## config.mk

```make
export PLATFORM = ihp-sg13g2
export DESIGN_NAME = fetch_unit_flat
export DESIGN_NICKNAME = d
export VERILOG_FILES = /design/src/rtl/core101_pkg.sv /design/src/rtl/fetch_unit_if.sv /design/src/rtl/fetch_queue.sv /design/src/rtl/fetch_unit.sv /design/src/flat_wrapper.sv
export SDC_FILE = /design/constraint.sdc
export NUM_CORES = 1
export LEC_CHECK = 0
export BUFFER_PORTS_ARGS = -buffer_cell sg13g2_buf_2
export CORE_ASPECT_RATIO = 1.4
export CORE_UTILIZATION = 30
export CTS_BUF_LIST = sg13g2_buf_16
export CTS_CLUSTER_SIZE = 8
export DETAILED_ROUTE_END_ITERATION = 7
export PLACE_DENSITY = 0.61
export SLEW_MARGIN = 20
export SYNTH_ARGS = -nofsm -noshare
export SYNTH_HDL_FRONTEND = slang
export SYNTH_HIERARCHICAL = 1
export SYNTH_SLANG_ARGS = --single-unit
```

## constraint.sdc

```tcl
create_clock -name fetch_clock_input -period 1.72 [get_ports fetch_clock_input]
set_input_delay 0.344 -clock fetch_clock_input [delete_from_list [all_inputs] [get_ports fetch_clock_input]]
set_output_delay 0.344 -clock fetch_clock_input [all_outputs]
set_load 0.1 [all_outputs]
```

## src/rtl/core101_pkg.sv

```systemverilog
// Shared Core101 definitions: fetch FSM state encoding, PC increment and default reset vector.
package core101_pkg;

   typedef enum logic [1:0] {
      FETCH_IDLE = 2'd0,
      FETCH_REQ  = 2'd1,
      FETCH_WAIT = 2'd2,
      FETCH_DROP = 2'd3
   } fetch_state_e;

   localparam int unsigned PC_STEP              = 4;
   localparam int unsigned FETCH_QUEUE_DEPTH    = 2;
   localparam logic [31:0] DEFAULT_RESET_VECTOR = 32'h0000_0000;

endpackage

```

## src/rtl/fetch_unit_if.sv

```systemverilog
// Fetch bus bundle: instruction-memory request/response, redirect and decode handshake.
// fetch_misalign_fault exists only when FETCH_MISALIGN_TRAP_EN is defined.
interface fetch_unit_if #(
   parameter int ADDR_WIDTH = 32,
   parameter int DATA_WIDTH = 32
);
   // Handshakes: a transfer happens on a rising edge where valid & ready are both high;
   // the sender holds valid and its payload stable until then. rsp_valid has no ready.
   logic                  fetch_mem_req_valid;
   logic                  fetch_mem_req_ready;
   logic [ADDR_WIDTH-1:0] fetch_mem_req_addr;
   logic                  fetch_mem_rsp_valid;
   logic [DATA_WIDTH-1:0] fetch_mem_rsp_data;
   logic                  fetch_redirect_valid;
   logic [ADDR_WIDTH-1:0] fetch_redirect_addr;
   logic                  fetch_out_valid;
   logic                  fetch_out_ready;
   logic [ADDR_WIDTH-1:0] fetch_out_pc;
   logic [DATA_WIDTH-1:0] fetch_out_instr;
`ifdef FETCH_MISALIGN_TRAP_EN
   logic                  fetch_misalign_fault;
`endif

   modport master (
`ifdef FETCH_MISALIGN_TRAP_EN
      output fetch_misalign_fault,
`endif
      output fetch_mem_req_valid, fetch_mem_req_addr,
      input  fetch_mem_req_ready, fetch_mem_rsp_valid, fetch_mem_rsp_data,
      input  fetch_redirect_valid, fetch_redirect_addr,
      output fetch_out_valid, fetch_out_pc, fetch_out_instr,
      input  fetch_out_ready
   );

   modport slave (
`ifdef FETCH_MISALIGN_TRAP_EN
      input  fetch_misalign_fault,
`endif
      input  fetch_mem_req_valid, fetch_mem_req_addr,
      output fetch_mem_req_ready, fetch_mem_rsp_valid, fetch_mem_rsp_data,
      output fetch_redirect_valid, fetch_redirect_addr,
      input  fetch_out_valid, fetch_out_pc, fetch_out_instr,
      output fetch_out_ready
   );

endinterface

```

## src/rtl/fetch_queue.sv

```systemverilog
// Two-entry first-word-fall-through queue of {pc, instr}; entry 0 is always the head.
module fetch_queue #(
   parameter int ADDR_WIDTH = 32,
   parameter int DATA_WIDTH = 32
) (
   input  logic                  clk_i,
   input  logic                  rst_ni,
   input  logic                  push_i,
   input  logic [ADDR_WIDTH-1:0] push_pc_i,
   input  logic [DATA_WIDTH-1:0] push_instr_i,
   input  logic                  pop_i,
   input  logic                  flush_i,
   output logic [1:0]            count_o,
   output logic [ADDR_WIDTH-1:0] head_pc_o,
   output logic [DATA_WIDTH-1:0] head_instr_o
);

   logic [ADDR_WIDTH-1:0] pc0_q, pc0_d, pc1_q, pc1_d;
   logic [DATA_WIDTH-1:0] instr0_q, instr0_d, instr1_q, instr1_d;
   logic [1:0]            count_q, count_d, slot;
   logic                  do_pop, do_push;

   always_comb begin
      pc0_d    = pc0_q;
      pc1_d    = pc1_q;
      instr0_d = instr0_q;
      instr1_d = instr1_q;
      do_pop   = pop_i && (count_q != 2'd0);
      // Slot the incoming word lands in once the head (if popped) has shifted out.
      slot     = count_q - {1'b0, do_pop};
      do_push  = push_i && (slot != 2'd2);
      if (do_pop) begin
         pc0_d    = pc1_q;
         instr0_d = instr1_q;
      end
      if (do_push) begin
         if (slot == 2'd0) begin
            pc0_d    = push_pc_i;
            instr0_d = push_instr_i;
         end else begin
            pc1_d    = push_pc_i;
            instr1_d = push_instr_i;
         end
      end
      count_d = flush_i ? 2'd0 : slot + {1'b0, do_push};
   end

   always_ff @(posedge clk_i or negedge rst_ni) begin
      if (!rst_ni) begin
         pc0_q    <= '0;
         pc1_q    <= '0;
         instr0_q <= '0;
         instr1_q <= '0;
         count_q  <= 2'd0;
      end else begin
         pc0_q    <= pc0_d;
         pc1_q    <= pc1_d;
         instr0_q <= instr0_d;
         instr1_q <= instr1_d;
         count_q  <= count_d;
      end
   end

   assign count_o      = count_q;
   assign head_pc_o    = pc0_q;
   assign head_instr_o = instr0_q;

endmodule

```

## src/rtl/fetch_unit.sv

```systemverilog
// Core101 instruction fetch: owns the PC, keeps one memory request in flight and feeds decode.
// Optional build macro FETCH_MISALIGN_TRAP_EN traps misaligned redirects instead of aligning them.
module fetch_unit
   import core101_pkg::*;
#(
   parameter int                    DATA_WIDTH   = 32,
   parameter int                    ADDR_WIDTH   = 32,
   parameter logic [ADDR_WIDTH-1:0] RESET_VECTOR = ADDR_WIDTH'(DEFAULT_RESET_VECTOR)
) (
   input  logic                fetch_clock_input,
   input  logic                fetch_reset_n_input,
   fetch_unit_if.master        bus,
   output logic [1:0]          dbg_state_o
);

   fetch_state_e          state_q, state_d;
   logic [ADDR_WIDTH-1:0] pc_q, pc_d, req_pc_q, req_pc_d, redirect_pc;
   logic [1:0]            q_count;
   logic                  outstanding, credit_ok, req_fire, push, pop;
   logic                  park_hold, misaligned;

   assign outstanding             = (state_q == FETCH_WAIT) || (state_q == FETCH_DROP);
   assign credit_ok               = (q_count + {1'b0, outstanding}) < 2'(FETCH_QUEUE_DEPTH);
   assign bus.fetch_mem_req_valid = (state_q == FETCH_REQ) && credit_ok;
   assign bus.fetch_mem_req_addr  = pc_q;
   assign req_fire                = bus.fetch_mem_req_valid && bus.fetch_mem_req_ready;
   assign bus.fetch_out_valid     = (q_count != 2'd0);
   assign pop                     = bus.fetch_out_valid && bus.fetch_out_ready;
   assign dbg_state_o             = state_q;

`ifdef FETCH_MISALIGN_TRAP_EN
   logic parked_q, parked_d, fault_q;

   assign misaligned               = bus.fetch_redirect_valid && (bus.fetch_redirect_addr[1:0] != 2'b00);
   assign redirect_pc              = bus.fetch_redirect_addr;
   assign park_hold                = parked_q;
   assign parked_d                 = bus.fetch_redirect_valid ? misaligned : parked_q;
   assign bus.fetch_misalign_fault = fault_q;

   always_ff @(posedge fetch_clock_input or negedge fetch_reset_n_input) begin
      if (!fetch_reset_n_input) begin
         parked_q <= 1'b0;
         fault_q  <= 1'b0;
      end else begin
         parked_q <= parked_d;
         fault_q  <= misaligned;
      end
   end
`else
   logic unused_redirect_lsbs;

   assign unused_redirect_lsbs = ^bus.fetch_redirect_addr[1:0];
   assign misaligned           = 1'b0;
   assign redirect_pc          = {bus.fetch_redirect_addr[ADDR_WIDTH-1:2], 2'b00};
   assign park_hold            = 1'b0;
`endif

   always_comb begin
      state_d  = state_q;
      pc_d     = pc_q;
      req_pc_d = req_pc_q;
      push     = 1'b0;
      case (state_q)
         FETCH_IDLE: if (!park_hold) state_d = FETCH_REQ;
         FETCH_REQ: if (req_fire) begin
            pc_d     = pc_q + ADDR_WIDTH'(PC_STEP);
            req_pc_d = pc_q;
            state_d  = FETCH_WAIT;
         end
         FETCH_WAIT: if (bus.fetch_mem_rsp_valid) begin
            push    = 1'b1;
            state_d = FETCH_REQ;
         end
         FETCH_DROP: if (bus.fetch_mem_rsp_valid) state_d = FETCH_REQ;
         default: state_d = FETCH_IDLE;
      endcase
      // Redirect wins over everything; a request still in flight must be drained in DROP.
      if (bus.fetch_redirect_valid) begin
         push = 1'b0;
         pc_d = redirect_pc;
         case (state_q)
            FETCH_WAIT, FETCH_DROP: state_d = bus.fetch_mem_rsp_valid ? FETCH_REQ : FETCH_DROP;
            FETCH_REQ:              state_d = req_fire ? FETCH_DROP : FETCH_REQ;
            default:                state_d = FETCH_REQ;
         endcase
         if (misaligned) begin
            pc_d    = pc_q;
            state_d = FETCH_IDLE;
         end
      end
   end

   always_ff @(posedge fetch_clock_input or negedge fetch_reset_n_input) begin
      if (!fetch_reset_n_input) begin
         state_q  <= FETCH_IDLE;
         pc_q     <= RESET_VECTOR;
         req_pc_q <= '0;
      end else begin
         state_q  <= state_d;
         pc_q     <= pc_d;
         req_pc_q <= req_pc_d;
      end
   end

   fetch_queue #(
      .ADDR_WIDTH(ADDR_WIDTH),
      .DATA_WIDTH(DATA_WIDTH)
   ) u_queue (
      .clk_i       (fetch_clock_input),
      .rst_ni      (fetch_reset_n_input),
      .push_i      (push),
      .push_pc_i   (req_pc_q),
      .push_instr_i(bus.fetch_mem_rsp_data),
      .pop_i       (pop),
      .flush_i     (bus.fetch_redirect_valid),
      .count_o     (q_count),
      .head_pc_o   (bus.fetch_out_pc),
      .head_instr_o(bus.fetch_out_instr)
   );

endmodule

```

## src/flat_wrapper.sv

```systemverilog
// flat-port wrapper written by rule: the top's interface ports become plain ports
module fetch_unit_flat import core101_pkg::*;
#(
   parameter int                    DATA_WIDTH   = 32,
   parameter int                    ADDR_WIDTH   = 32,
   parameter logic [ADDR_WIDTH-1:0] RESET_VECTOR = ADDR_WIDTH'(DEFAULT_RESET_VECTOR)
)
  (fetch_clock_input, fetch_reset_n_input, dbg_state_o, bus_fetch_mem_req_valid, bus_fetch_mem_req_addr, bus_fetch_mem_req_ready, bus_fetch_mem_rsp_valid, bus_fetch_mem_rsp_data, bus_fetch_redirect_valid, bus_fetch_redirect_addr, bus_fetch_out_valid, bus_fetch_out_pc, bus_fetch_out_instr, bus_fetch_out_ready);
  fetch_unit_if #(.ADDR_WIDTH(ADDR_WIDTH), .DATA_WIDTH(DATA_WIDTH)) bus_i ();
  input  logic fetch_clock_input;
  input  logic fetch_reset_n_input;
  output logic [1:0] dbg_state_o;
  output wire logic [$bits(bus_i.fetch_mem_req_valid)-1:0] bus_fetch_mem_req_valid;
  output wire logic [$bits(bus_i.fetch_mem_req_addr)-1:0] bus_fetch_mem_req_addr;
  input wire logic [$bits(bus_i.fetch_mem_req_ready)-1:0] bus_fetch_mem_req_ready;
  input wire logic [$bits(bus_i.fetch_mem_rsp_valid)-1:0] bus_fetch_mem_rsp_valid;
  input wire logic [$bits(bus_i.fetch_mem_rsp_data)-1:0] bus_fetch_mem_rsp_data;
  input wire logic [$bits(bus_i.fetch_redirect_valid)-1:0] bus_fetch_redirect_valid;
  input wire logic [$bits(bus_i.fetch_redirect_addr)-1:0] bus_fetch_redirect_addr;
  output wire logic [$bits(bus_i.fetch_out_valid)-1:0] bus_fetch_out_valid;
  output wire logic [$bits(bus_i.fetch_out_pc)-1:0] bus_fetch_out_pc;
  output wire logic [$bits(bus_i.fetch_out_instr)-1:0] bus_fetch_out_instr;
  input wire logic [$bits(bus_i.fetch_out_ready)-1:0] bus_fetch_out_ready;
  assign bus_fetch_mem_req_valid = bus_i.fetch_mem_req_valid;
  assign bus_fetch_mem_req_addr = bus_i.fetch_mem_req_addr;
  assign bus_i.fetch_mem_req_ready = bus_fetch_mem_req_ready;
  assign bus_i.fetch_mem_rsp_valid = bus_fetch_mem_rsp_valid;
  assign bus_i.fetch_mem_rsp_data = bus_fetch_mem_rsp_data;
  assign bus_i.fetch_redirect_valid = bus_fetch_redirect_valid;
  assign bus_i.fetch_redirect_addr = bus_fetch_redirect_addr;
  assign bus_fetch_out_valid = bus_i.fetch_out_valid;
  assign bus_fetch_out_pc = bus_i.fetch_out_pc;
  assign bus_fetch_out_instr = bus_i.fetch_out_instr;
  assign bus_i.fetch_out_ready = bus_fetch_out_ready;
  fetch_unit #(.DATA_WIDTH(DATA_WIDTH), .ADDR_WIDTH(ADDR_WIDTH), .RESET_VECTOR(RESET_VECTOR)) u_core (.fetch_clock_input(fetch_clock_input), .fetch_reset_n_input(fetch_reset_n_input), .bus(bus_i), .dbg_state_o(dbg_state_o));
endmodule
```

---- After elaboration in Yosys (flattened, before gate mapping) ----
Index checks and enable logic that the tools add are counted.
storage, ports and cells
  flip-flop bits (word level) ............. 196
  bits in latches ......................... 0
  bits in writable memories ............... 0
  bits in read-only memories .............. 0
  bits of input ports ..................... 70
  output and inout bits ................... 100
  logic and storage cells ................. 56
  memories ................................ 0
operators by class
  $add $sub $neg .......................... 4
  multiply operators ...................... 0
  div/mod/pow operators ................... 0
  $lt $le $gt $ge ......................... 1
  equality and inequality tests ........... 6
  shift operators ......................... 0
  mux-type cells .......................... 20
  bitwise logic cells ..................... 1
  reduce and logical (&&, ||, !) cells .... 16
operator list
  kind                                                                     count
  32-bit 2-to-1 mux                                                        9
  32-bit by 3-bit adder with 32-bit output, second input constant          1
  2-bit 2-to-1 mux                                                         6
  2-bit AND reduction                                                      4
  2-bit case mux with 3 select lines                                       1
  2-bit nonzero test                                                       3
  1-bit logical AND                                                        5
  2-bit by 1-bit adder with 2-bit output                                   2
  2-bit == test, second input constant                                     2
  2-bit logical NOT                                                        2
  2-bit case mux with 2 select lines                                       1
  1-bit 2-to-1 mux                                                         3
  3-bit by 1-bit inequality test with 1-bit output, second input constant  1
  3-bit by 2-bit inequality test with 1-bit output, second input constant  1
  2-bit by 1-bit == test with 1-bit output, second input constant          1
  2-bit < comparator, second input constant                                1
  2-bit inequality test, second input constant                             1
  2-bit OR reduction                                                       1
  2-bit by 1-bit subtractor with 2-bit output                              1
  1-bit logical OR                                                         1
  1-bit NOT                                                                1

---- Depth between registers and ports, before layout ----
Gate-level depths: netlist of run 1.
  depth after elaboration ................. 9
  depth in mapped cells ................... 10
  gate-level depth less buffers ........... 7

---- Cells and area by module ----
The synthesis of run 1 kept the hierarchy.
modules (own cells, without submodules)
  module       times used  cells an instance  area an instance (µm²)  sequential area each (µm²)
  fetch_queue  1           365                10746.7                 6368.5
  fetch_unit   1           299                5662.6                  3037.3

---- Worst setup path after synthesis of run 1 ----
No wires, ideal clock.
  path type ............................... input to register
  from .................................... input bus_fetch_redirect_valid
  to ...................................... register u_core.u_queue.pc0_q[10] (netlist: u_core/u_queue/head_pc_o[10])
  setup time .............................. 126 ps
  arrival ................................. 1589 ps
  required time ........................... 1594 ps
  slack ................................... 5 ps
  cell stages on the path ................. 10
  path buffers ............................ 5
  path through ............................ buf_4 -> buf_8 -> buf_8 -> nor4_1 -> nand2b_2 -> nor2_2 -> buf_16 -> buf_16 -> mux2_1 -> mux2_1
on the way
  word-level cells in the longest chain between the ends .. 3
RTL lines
  what                   line                source
  start, declared        flat_wrapper.sv:18  input wire logic [$bits(bus_i.fetch_redirect_valid)-1:0] bus_fetch_redirect_valid;
  1-bit 2-to-1 mux       fetch_unit.sv:78    if (bus.fetch_redirect_valid) begin
  named net u_core.push  fetch_unit.sv:19    logic outstanding, credit_ok, req_fire, push, pop;
  1-bit logical AND      fetch_queue.sv:31   do_push = push_i && (slot != 2'd2);
  32-bit 2-to-1 mux      fetch_queue.sv:36   if (do_push) begin
  end signal, assigned   fetch_queue.sv:56   pc0_q <= pc0_d;
  end, declared          fetch_queue.sv:18   logic [ADDR_WIDTH-1:0] pc0_q, pc0_d, pc1_q, pc1_d;
The timed path passes the listed nets, and every way through them passes these cells.
A chain may end at the register's enable or synchronous reset.

==> results.txt, run 1 <==
CTS tree: done
Syn. warnings: 5
Global-route wire length before repair: 44.3 mm
Crit Path Class: reg2reg
Worst setup EP type: flip-flop
Post-synthesis register bit count: 192
CTS Hold Bufs: 0
Slew @ Worst Pin: 256 ps
Power Density: 670 mW/mm^2
Seq/Total Area, Yosys: 57.3%
CTS Buf Count: 49
Final worst slack: 231 ps
Pre-CTS setup slack: 48.4 ps
Die Area: 0.0725 mm^2
# port buffers: 165
DIE WIDTH: 233 um
Avg WL per Cell: 31.2 um
Well tap count: 0
Vias per cell: 5.96
Period utilization: 86.5%
Slowest cell on crit path: dfrbpq_1
Worst min-delay path class: in2reg
Total number of vias: 5611
Leak pwr: 2250 nW
Worst-path maximum fanout: 6
Critical path data arrival time: 1670 ps
Final core occ: 37.7%
Failing checks: max-fanout violations
Max VDD drop: 0.0258 V
Synth-to-layout area growth: 23.4%
Clock sinks: 192
Grt ovf: 0
Worst Path Required: 1900 ps
Crit path cell chain: or2_1, nand2_1, inv_2, nor2b_1, a21oi_1, nor2_2, buf_4, buf_1, mux2_1
Die Height: 312 um
Core Area: 0.0537 mm^2
Final hold vios: 0
Post-Layout Cell Count: 941
Setup TNS: 0 ps
Slew HR: 89.8%
DP HPWL: 22.9 mm
Initial Util: 30.6%
Min Tclk post-route: 1490 ps
CTS max path bufs: 3
Mapped Avg Cell Area: 24.7 um^2
Final Instance Area: 0.0203 mm^2
CTS H-tree depth: 5
RSZ-0062 raised after global routing: false
Layout filler cell count: 3247
Unique masters post-synth: 39
DRT Pass-1 Iters: 4
Worst Skew: 15.9 ps
Pins over their fanout limit: 1
Ant. Diodes: 0
Initial antenna violation count: 0
Worst-Skew Late Latency: 300 ps
Power consumption: 13.6 mW
Share of layout cells above drive strength 1: 29.2%
Routed WL: 29.4 mm
CTS clock-pin slew for the worst setup and hold paths: 20 ps
DR iter-0 viols: 217
Top routing layer used: Metal4
Multi-input gate area: 0.00593 mm^2
CP startpoint kind: flip-flop
Row count: 72
CP peak stage delay: 190 ps
Final setup vio count: 0
Post-route DRC: 0
Total placed cells including tap cells: 892
DR WL Metal4: 446 um
# IOs: 170
Final net count: 1013
Total global-route track usage: 5.44%
Max-Cap Viols: 0
Dpl cell area: 0.0180 mm^2
CTS Root Buffer Type: buf_16
Syn Std Cell Area: 0.0164 mm^2
Final hold slack: 216 ps
Buf/Inv on CP: 3
Routed Antenna Nets: 0
Vias in the first global route: 6253
WL Metal2: 15.5 mm
Fmax: 672 MHz
Most used DFF post-synth: dfrbpq_1
Top delay family on crit path: simple AND/OR/NAND/NOR gates
Status: finished, violations left
Global placement routability congestion: 0.506
Metal3 Routed Length: 13.5 mm
Post-synthesis instance total: 664
Largest net degree at the start of global routing: 17
Register area: 0.00941 mm^2
Final Max Tran Viols: 0
power by group:
group / internal (mW) / switching [mW]
clock: 4.12 / 1.57
sequential: 6.53 / 0.209
combinational: 0.401 / 0.738
path summary, 6_finish.rpt:
kind,startpoint,end,slack [ps],cells after the start
min,bus_fetch_redirect_addr[24],u_core/bus.fetch_mem_req_addr[24]$_DFFE_PN0P_,220,3
max reg2reg,u_core/u_queue/count_o[1]$_DFF_PN0_,u_core/u_queue/instr1_q[0]$_DFFE_PN0P_,230,9
min reg2reg,u_core/req_pc_q[13]$_DFFE_PN0P_,u_core/req_pc_q[13]$_DFFE_PN0P_,300,2
min in group asynchronous,fetch_reset_n_input,u_core/u_queue/head_pc_o[25]$_DFFE_PN0P_,350,1
max in group asynchronous,fetch_reset_n_input,u_core/bus.fetch_mem_req_addr[26]$_DFFE_PN0P_,840,3
max,u_core/u_queue/count_o[1]$_DFF_PN0_,u_core/u_queue/instr1_q[0]$_DFFE_PN0P_,230,9
state kept, by name, summed over array words and instances (netlist names):
name	cells
u_core/u_queue/head_instr_o	32
u_core/u_queue/head_pc_o	32
u_core/u_queue/instr1_q	32
u_core/u_queue/pc1_q	32
u_core/bus.fetch_mem_req_addr	30
u_core/req_pc_q	30
u_core/dbg_state_o	2
u_core/u_queue/count_o	2
area by class of cell:
type,count,area share [%]
sequential,192,46.4
timing repair buffer,268,12.7
tie,6,0.215
inverter,14,0.385
clock buffer,49,11.0
multi-input combinational,412,29.3
tightest hold or removal path, delay by kind of cell:
| kind | cells | cell delay [ps] |
|---|---|---|
| compound gates | 1 | 40 |
| simple gates | 1 | 40 |
| buf+inv | 1 | 60 |
kinds of logic (layout without fill, tap and decap cells):
| kind of cell | after synthesis | count (layout) | share of synthesized area [%] |
|---|---|---|---|
| xor gates and xnor gates | 24 | 24 | 2.12 |
| and+or+nand+nor | 123 | 123 | 6.99 |
| other | 1 | 6 | 0.0442 |
| muxes | 220 | 220 | 24.4 |
| AOI/OAI and AO/OA | 45 | 45 | 2.65 |
| DFF | 192 | 192 | 57.3 |
| buffers and inverters | 59 | 331 | 6.49 |
Yosys cell counts, types with 2 or more instances:
master | n | area (um^2)
mux2_2 | 5 | 99.8
buf_16 | 7 | 318
or3_1 | 3 | 38.1
nand3_1 | 10 | 90.7
o21ai_1 | 33 | 299
mux2_1 | 215 | 3900
inv_1 | 14 | 76.2
buf_8 | 20 | 472
a22oi_1 | 3 | 32.5
buf_4 | 9 | 131
nor3_1 | 8 | 72.6
buf_1 | 7 | 50.8
nand2_1 | 40 | 290
dfrbpq_1 | 192 | 9410
xor2_1 | 4 | 58.1
a21oi_1 | 4 | 36.3
a21o_1 | 3 | 38.1
buf_2 | 2 | 18.1
nand2b_2 | 2 | 29.0
xnor2_1 | 20 | 290
nor2b_1 | 5 | 45.4
and4_1 | 2 | 29.0
nor2_1 | 12 | 87.1
nor2_2 | 3 | 32.7
nand2b_1 | 4 | 36.3
a221oi_1 | 2 | 29.0
or2_2 | 3 | 32.7
nor4_1 | 13 | 142
nand4_1 | 8 | 87.1
and2_1 | 2 | 18.1
placed cells by master, fill, tap and decap left out, types with 2 or more instances in the layout:
| cell | count |
|---|---|
| nand2_1 | 40 |
| buf_4 | 8 |
| nor2b_1 | 5 |
| buf_8 | 14 |
| xnor2_1 | 20 |
| tielo | 6 |
| nand2b_1 | 4 |
| nand2b_2 | 2 |
| inv_1 | 13 |
| xor2_1 | 4 |
| nor2_1 | 12 |
| and2_1 | 2 |
| nand4_1 | 8 |
| or3_1 | 3 |
| buf_1 | 60 |
| buf_16 | 49 |
| dfrbpq_1 | 192 |
| nor3_1 | 8 |
| and4_1 | 2 |
| a21oi_1 | 4 |
| a22oi_1 | 3 |
| mux2_2 | 5 |
| nand3_1 | 10 |
| or2_2 | 3 |
| nor2_2 | 3 |
| o21ai_1 | 33 |
| a21o_1 | 3 |
| a221oi_1 | 2 |
| nor4_1 | 13 |
| mux2_1 | 215 |
| buf_2 | 186 |
metal layers:
layer	global-route usage [%]	vias up
Metal1	-	3051
Metal2	13.0	2505
Metal3	9.07	55
Metal4	0	0
Metal5	0	-
timing repair:
| item | CTS | global route |
|---|---|---|
| setup endpoints to repair | 0 | 2 |
| gates resized for setup | 0 | 1 |
| setup buffers | 0 | 0 |
Power figures use the tool's default switching activity.
==> run 2, diff against run 1 <==
--- a/config.mk
+++ b/config.mk
@@ -11,7 +11,7 @@
 export CTS_BUF_LIST = sg13g2_buf_16
 export CTS_CLUSTER_SIZE = 8
 export DETAILED_ROUTE_END_ITERATION = 7
-export PLACE_DENSITY = 0.61
+export PLACE_DENSITY = 0.57
 export SLEW_MARGIN = 20
 export SYNTH_ARGS = -nofsm -noshare
 export SYNTH_HDL_FRONTEND = slang
==> results.txt, run 2 (synthesized netlist as in run 1, its figures left out) <==
Slowest cell on crit path: and4_1
Post-CTS Setup Inserts: 0
Logic pwr share: 8.4%
Total number of vias: 5663
Sw Ratio: 18.8%
Well tap count: 0
Share of layout cells above drive strength 1: 29.3%
DRT Pass-1 Iters: 4
Synth-to-layout area growth: 24.3%
Fmax: 685 MHz
Power Density: 668 mW/mm^2
Worst min-delay path class: in2reg
# IOs: 170
CTS clock-pin slew for the worst setup and hold paths: 20 ps
Post-route DRC: 0
Top routing layer used: Metal4
Ant. Diodes: 0
Final setup vio count: 0
Global placement routability congestion: 0.525
Crit path cell chain: and4_1, nand4_1, buf_1, nor4_1, xnor2_1, o21ai_1
Clock sinks: 192
DP HPWL: 22.8 mm
Setup TNS: 0 ps
Initial Util: 30.6%
Slew @ Worst Pin: 255 ps
Routed Antenna Nets: 0
Core Area: 0.0537 mm^2
Clock power share: 42.2%
Worst Path Required: 1890 ps
Worst Skew: 4.67 ps
Final Max Tran Viols: 0
# port buffers: 165
Vias in the first global route: 6241
Psw: 2.57 mW
Failing checks: max-fanout violations
Top delay family on crit path: simple AND/OR/NAND/NOR gates
Metal3 Routed Length: 13.9 mm
CP Depth: 6
CTS Root Buffer Type: buf_16
Int Pwr: 11.1 mW
Die Area: 0.0725 mm^2
DR iter-0 viols: 245
WL Metal2: 15.5 mm
Row count: 72
Total global-route track usage: 5.46%
Post-CTS sizing: 0
Buf/Inv on CP: 1
CTS Hold Bufs: 0
Final net count: 1019
Initial antenna violation count: 0
Hold path depth: 3
Die Height: 312 um
Power share of the sequential group: 49.4%
Final hold vios: 0
Layout filler cell count: 3225
Avg WL per Cell: 31.2 um
Worst-path maximum fanout: 8
Worst-Skew Late Latency: 290 ps
Most common cell after layout, fill and taps aside: mux2_1
Worst setup EP type: flip-flop
Pins over their fanout limit: 1
Grt ovf: 0
Routed WL: 29.5 mm
DR WL Metal4: 137 um
Max-Cap Viols: 0
Status: finished, violations left
RSZ-0062 raised after global routing: false
Max VDD drop: 0.00989 V
Total placed cells including tap cells: 898
CTS tree: done
Post-Layout Cell Count: 947
Crit Path Class: reg2reg
Vias per cell: 5.98
Min Tclk post-route: 1460 ps
Slew HR: 89.8%
Register area: 0.00941 mm^2
Power consumption: 13.6 mW
DIE WIDTH: 233 um
Leak pwr: 2250 nW
Commonest cells after routing, fill and taps aside: mux2_1, dfrbpq_1, buf_2, buf_1, buf_16
Multi-input gate area: 0.00593 mm^2
CTS H-tree depth: 5
Critical path data arrival time: 1630 ps
CTS max path bufs: 3
Period utilization: 84.9%
CP startpoint kind: flip-flop
Global-route wire length before repair: 44.4 mm
CP peak stage delay: 290 ps
CTS Buf Count: 49
Worst r2r path cells: 6
Largest net degree at the start of global routing: 17
run 2: power groups by stage:
stage | clock, mW | combinational [mW] | sequential [mW]
after floorplan | 0 | 0.452 | 7.13
after global placement | 0 | 1.15 | 6.78
after detailed placement | 0 | 1.16 | 6.79
after CTS | 5.83 | 1.16 | 6.74
after global routing | 6.02 | 1.22 | 6.78
final | 5.75 | 1.15 | 6.73
run 2: path summary, 6_finish.rpt:
path                                                                 endpoint  slack, ps                                           from
min in group asynchronous             u_core/u_queue/instr1_q[19]$_DFFE_PN0P_        450                            fetch_reset_n_input
max in group asynchronous             u_core/u_queue/head_pc_o[0]$_DFFE_PN0P_        890                            fetch_reset_n_input
worst max-delay path            u_core/bus.fetch_mem_req_addr[24]$_DFFE_PN0P_        260  u_core/bus.fetch_mem_req_addr[11]$_DFFE_PN0P_
worst max register to register  u_core/bus.fetch_mem_req_addr[24]$_DFFE_PN0P_        260  u_core/bus.fetch_mem_req_addr[11]$_DFFE_PN0P_
worst min-delay path             u_core/bus.fetch_mem_req_addr[9]$_DFFE_PN0P_        220                     bus_fetch_redirect_addr[9]
worst min register to register                u_core/req_pc_q[22]$_DFFE_PN0P_        300                u_core/req_pc_q[22]$_DFFE_PN0P_
run 2: layout make-up:
cell class	count	area share, %
multi-input combinational	412	29.1
inverter	14	0.374
clock buffer	49	10.9
timing repair buffer	274	13.3
tie	6	0.213
sequential	192	46.1
run 2: routing by layer:
layer   GRT usage (%)  up-vias
Metal1              -     3081
Metal2           12.9     2553
Metal3           9.23       29
Metal4         0.0357        0
Metal5              0        -
run 2: per-stage QoR:
step                      instance area (um^2)  setup slack [ps]  utilization, %  hold WS (ps)
after global routing                     20400              86.2            38.0           174
final                                    20400               259            38.0           215
after global placement                   18200              91.0            33.9           295
after CTS                                20400               251            38.0           170
after detailed placement                 18200              42.5            33.9           300
after floorplan                          16400              5.28               -           273
run 2: worst reg2reg max path: cells and delay by family, from the launching register on:
kind	cells	stage delay, ps
flip-flops	1	230
buffers and inverters	1	210
AO/OA/AOI/OAI	1	70
AND/OR/NAND/NOR	3	700
XOR/XNOR	1	130
==> run 3, diff against run 2 <==
--- a/config.mk
+++ b/config.mk
@@ -5,6 +5,7 @@
 export SDC_FILE = /design/constraint.sdc
 export NUM_CORES = 1
 export LEC_CHECK = 0
+export ABC_AREA = 1
 export BUFFER_PORTS_ARGS = -buffer_cell sg13g2_buf_2
 export CORE_ASPECT_RATIO = 1.4
 export CORE_UTILIZATION = 30
==> constraint.sdc (replaced) <==
create_clock -name fetch_clock_input -period 1.3 [get_ports fetch_clock_input]
set_input_delay 0.26 -clock fetch_clock_input [delete_from_list [all_inputs] [get_ports fetch_clock_input]]
set_output_delay 0.26 -clock fetch_clock_input [all_outputs]
set_load 0.1 [all_outputs]
==> results.txt, run 3 <==
Status: finished, violations left
Failing checks: max-fanout violations, negative setup slack
Max-Cap Viols: 0
Die Area: 0.0760 mm^2
Ant. Diodes: 0
CTS max path bufs: 3
Final Instance Area: 0.0232 mm^2
Synth top area share: 54.3%
CTS tree: done
Leak pwr: 2240 nW
Worst setup EP type: flip-flop
CP startpoint kind: flip-flop
CTS Hold Bufs: 0
# IOs: 170
Initial Util: 30.6%
Final hold vios: 0
Largest net degree at the start of global routing: 17
Worst-path maximum fanout: 7
Commonest cells post-synth: nand2_1, dfrbpq_1, nand3_1, inv_1, a21oi_1
# port buffers: 165
Vias in the first global route: 8501
Power consumption: 25.0 mW
Worst r2r path cells: 15
CTS Buf Count: 49
Vias per cell: 5.43
Cell accounting for the most synthesized area: dfrbpq_1
Synth-to-layout area growth: 34.2%
Dpl cell area: 0.0206 mm^2
Power Density: 1070 mW/mm^2
Min Tclk post-route: 1870 ps
Routed Antenna Nets: 0
Mapped Avg Cell Area: 15.7 um^2
Worst min-delay path class: in2reg
Core Area: 0.0567 mm^2
DIE WIDTH: 238 um
Fmax: 535 MHz
Global placement routability congestion: 0.521
Slew HR: 89.1%
Final Max Tran Viols: 0
Total global-route track usage: 6.47%
Post-Layout Cell Count: 1486
Post-synthesis instance total: 1103
Initial antenna violation count: 0
Post-route DRC: 0
Global-route wire length before repair: 57.0 mm
Well tap count: 0
CTS clock-pin slew for the worst setup and hold paths: 20 ps
Worst Skew: 10.9 ps
Avg WL per Cell: 25.0 um
Most common cell after layout, fill and taps aside: buf_2
Most frequent cell after synthesis: nand2_1
Final core occ: 41.0%
Most used DFF post-synth: dfrbpq_1
Syn. warnings: 5
Row count: 74
Critical path data arrival time: 2040 ps
Routed WL: 37.2 mm
Seq/Total Area, Yosys: 54.3%
Die Height: 319 um
CTS Root Buffer Type: buf_16
Max VDD drop: 0.0154 V
Share of layout cells above drive strength 1: 30.5%
DRT Pass-1 Iters: 4
DP HPWL: 29.3 mm
Worst Path Required: 1470 ps
Final net count: 1554
Syn Std Cell Area: 0.0173 mm^2
Grt ovf: 0
Period utilization: 144%
Synth top area cells: dfrbpq_1, nand2_1, nand3_1, a21oi_1, nor3_1
Clock sinks: 192
Final worst slack: -569 ps
Commonest cells after routing, fill and taps aside: buf_2, dfrbpq_1, nand2_1, nand3_1, buf_1
Worst-Skew Late Latency: 300 ps
Slew @ Worst Pin: 272 ps
Total placed cells including tap cells: 1418
Crit Path Class: reg2reg
Post-synthesis register bit count: 192
Final setup vio count: 18
Total number of vias: 8068
CTS H-tree depth: 5
Unique masters post-synth: 28
RSZ-0062 raised after global routing: true
Hold path depth: 3
Pins over their fanout limit: 1
DR iter-0 viols: 297
==> run 3: cell types whose count changed after synthesis, sizes merged, moves of 22 or more <==
| cell | delta |
|---|---|
| mux2 | -212 |
| buf | +35 |
| nor2b | +58 |
| nor3 | +61 |
| nand3 | +136 |
| nand2 | +217 |
| a22oi | +22 |
| inv | +84 |
| a21oi | +66 |
==> run 3: final timing paths <==
kind | start | end | slack, ps
min | bus_fetch_redirect_addr[3] | u_core/bus.fetch_mem_req_addr[3]$_DFFE_PN0P_ | 150
min reg2reg | u_core/u_queue/pc1_q[1]$_DFFE_PN0P_ | u_core/u_queue/pc1_q[1]$_DFFE_PN0P_ | 280
max in group asynchronous | fetch_reset_n_input | u_core/u_queue/instr1_q[9]$_DFFE_PN0P_ | 650
max reg2reg | u_core/bus.fetch_mem_req_addr[4]$_DFFE_PN0P_ | u_core/bus.fetch_mem_req_addr[31]$_DFFE_PN0P_ | -570
min in group asynchronous | fetch_reset_n_input | u_core/req_pc_q[10]$_DFFE_PN0P_ | 270
max | u_core/bus.fetch_mem_req_addr[4]$_DFFE_PN0P_ | u_core/bus.fetch_mem_req_addr[31]$_DFFE_PN0P_ | -570
==> run 3: logic make-up after synthesis <==
group / count (synthesis) / share of synthesized area [%]
and+or+nand+nor: 566 / 27.1
DFF: 192 / 54.3
buffers and inverters: 178 / 8.68
AOI/OAI and AO/OA: 144 / 7.80
xor gates and xnor gates: 14 / 1.17
muxes: 8 / 0.849
other: 1 / 0.0419
==> run 3: metal layers <==
metal   track usage, %  routed length (um)
Metal5               0                   0
Metal4               0                 204
Metal3            10.5               16500
Metal2            15.9               20400
==> run 3: cell type report <==
class / instances / area, um^2
Tie cell: 6 / 43.5
Clock buffer: 49 / 2220
Sequential cell: 192 / 9420
Clock inverter: 4 / 21.8
Timing Repair Buffer: 405 / 4150
Fill cell: 3548 / 33400
Multi-Input combinational cell: 732 / 6820
Inverter: 98 / 555
==> run 3: what timing repair did <==
action,4_1_cts,5_1_grt
gates resized for setup,8,52
setup buffers,5,11
cloned,0,0
pin swaps,2,8
endpoints found under the setup margin,18,93
==> run 3: worst max-delay path, stage by stage (launching register included) <==
cell,delay [ps]
dfrbpq_2,180
nand3_1,120
nor3_2,100
nand4_1,160
nor3_2,150
nand4_1,130
buf_2,120
nor3_2,100
nand4_1,110
buf_2,110
nor3_2,110
buf_8,110
nand3_1,90
nand2_1,50
nand3_1,70
nand2_1,40
==> run 3: where the power goes <==
| group | internal, mW | switching [mW] | total (mW) |
|---|---|---|---|
| registers | 10.1 | 0.612 | 10.7 |
| logic | 1.80 | 4.86 | 6.65 |
| clock network | 5.47 | 2.15 | 7.62 |
==> run 3: metrics by stage <==
stage / hold slack (ps) / setup TNS (ps) / worst slack [ps]
after global placement: 274 / -14710 / -513
after global routing: 85.0 / -8490 / -677
after floorplan: 267 / -43860 / -1000
after detailed placement: 277 / -17370 / -614
after CTS: 98.9 / -6310 / -574
final: 147 / -6750 / -569
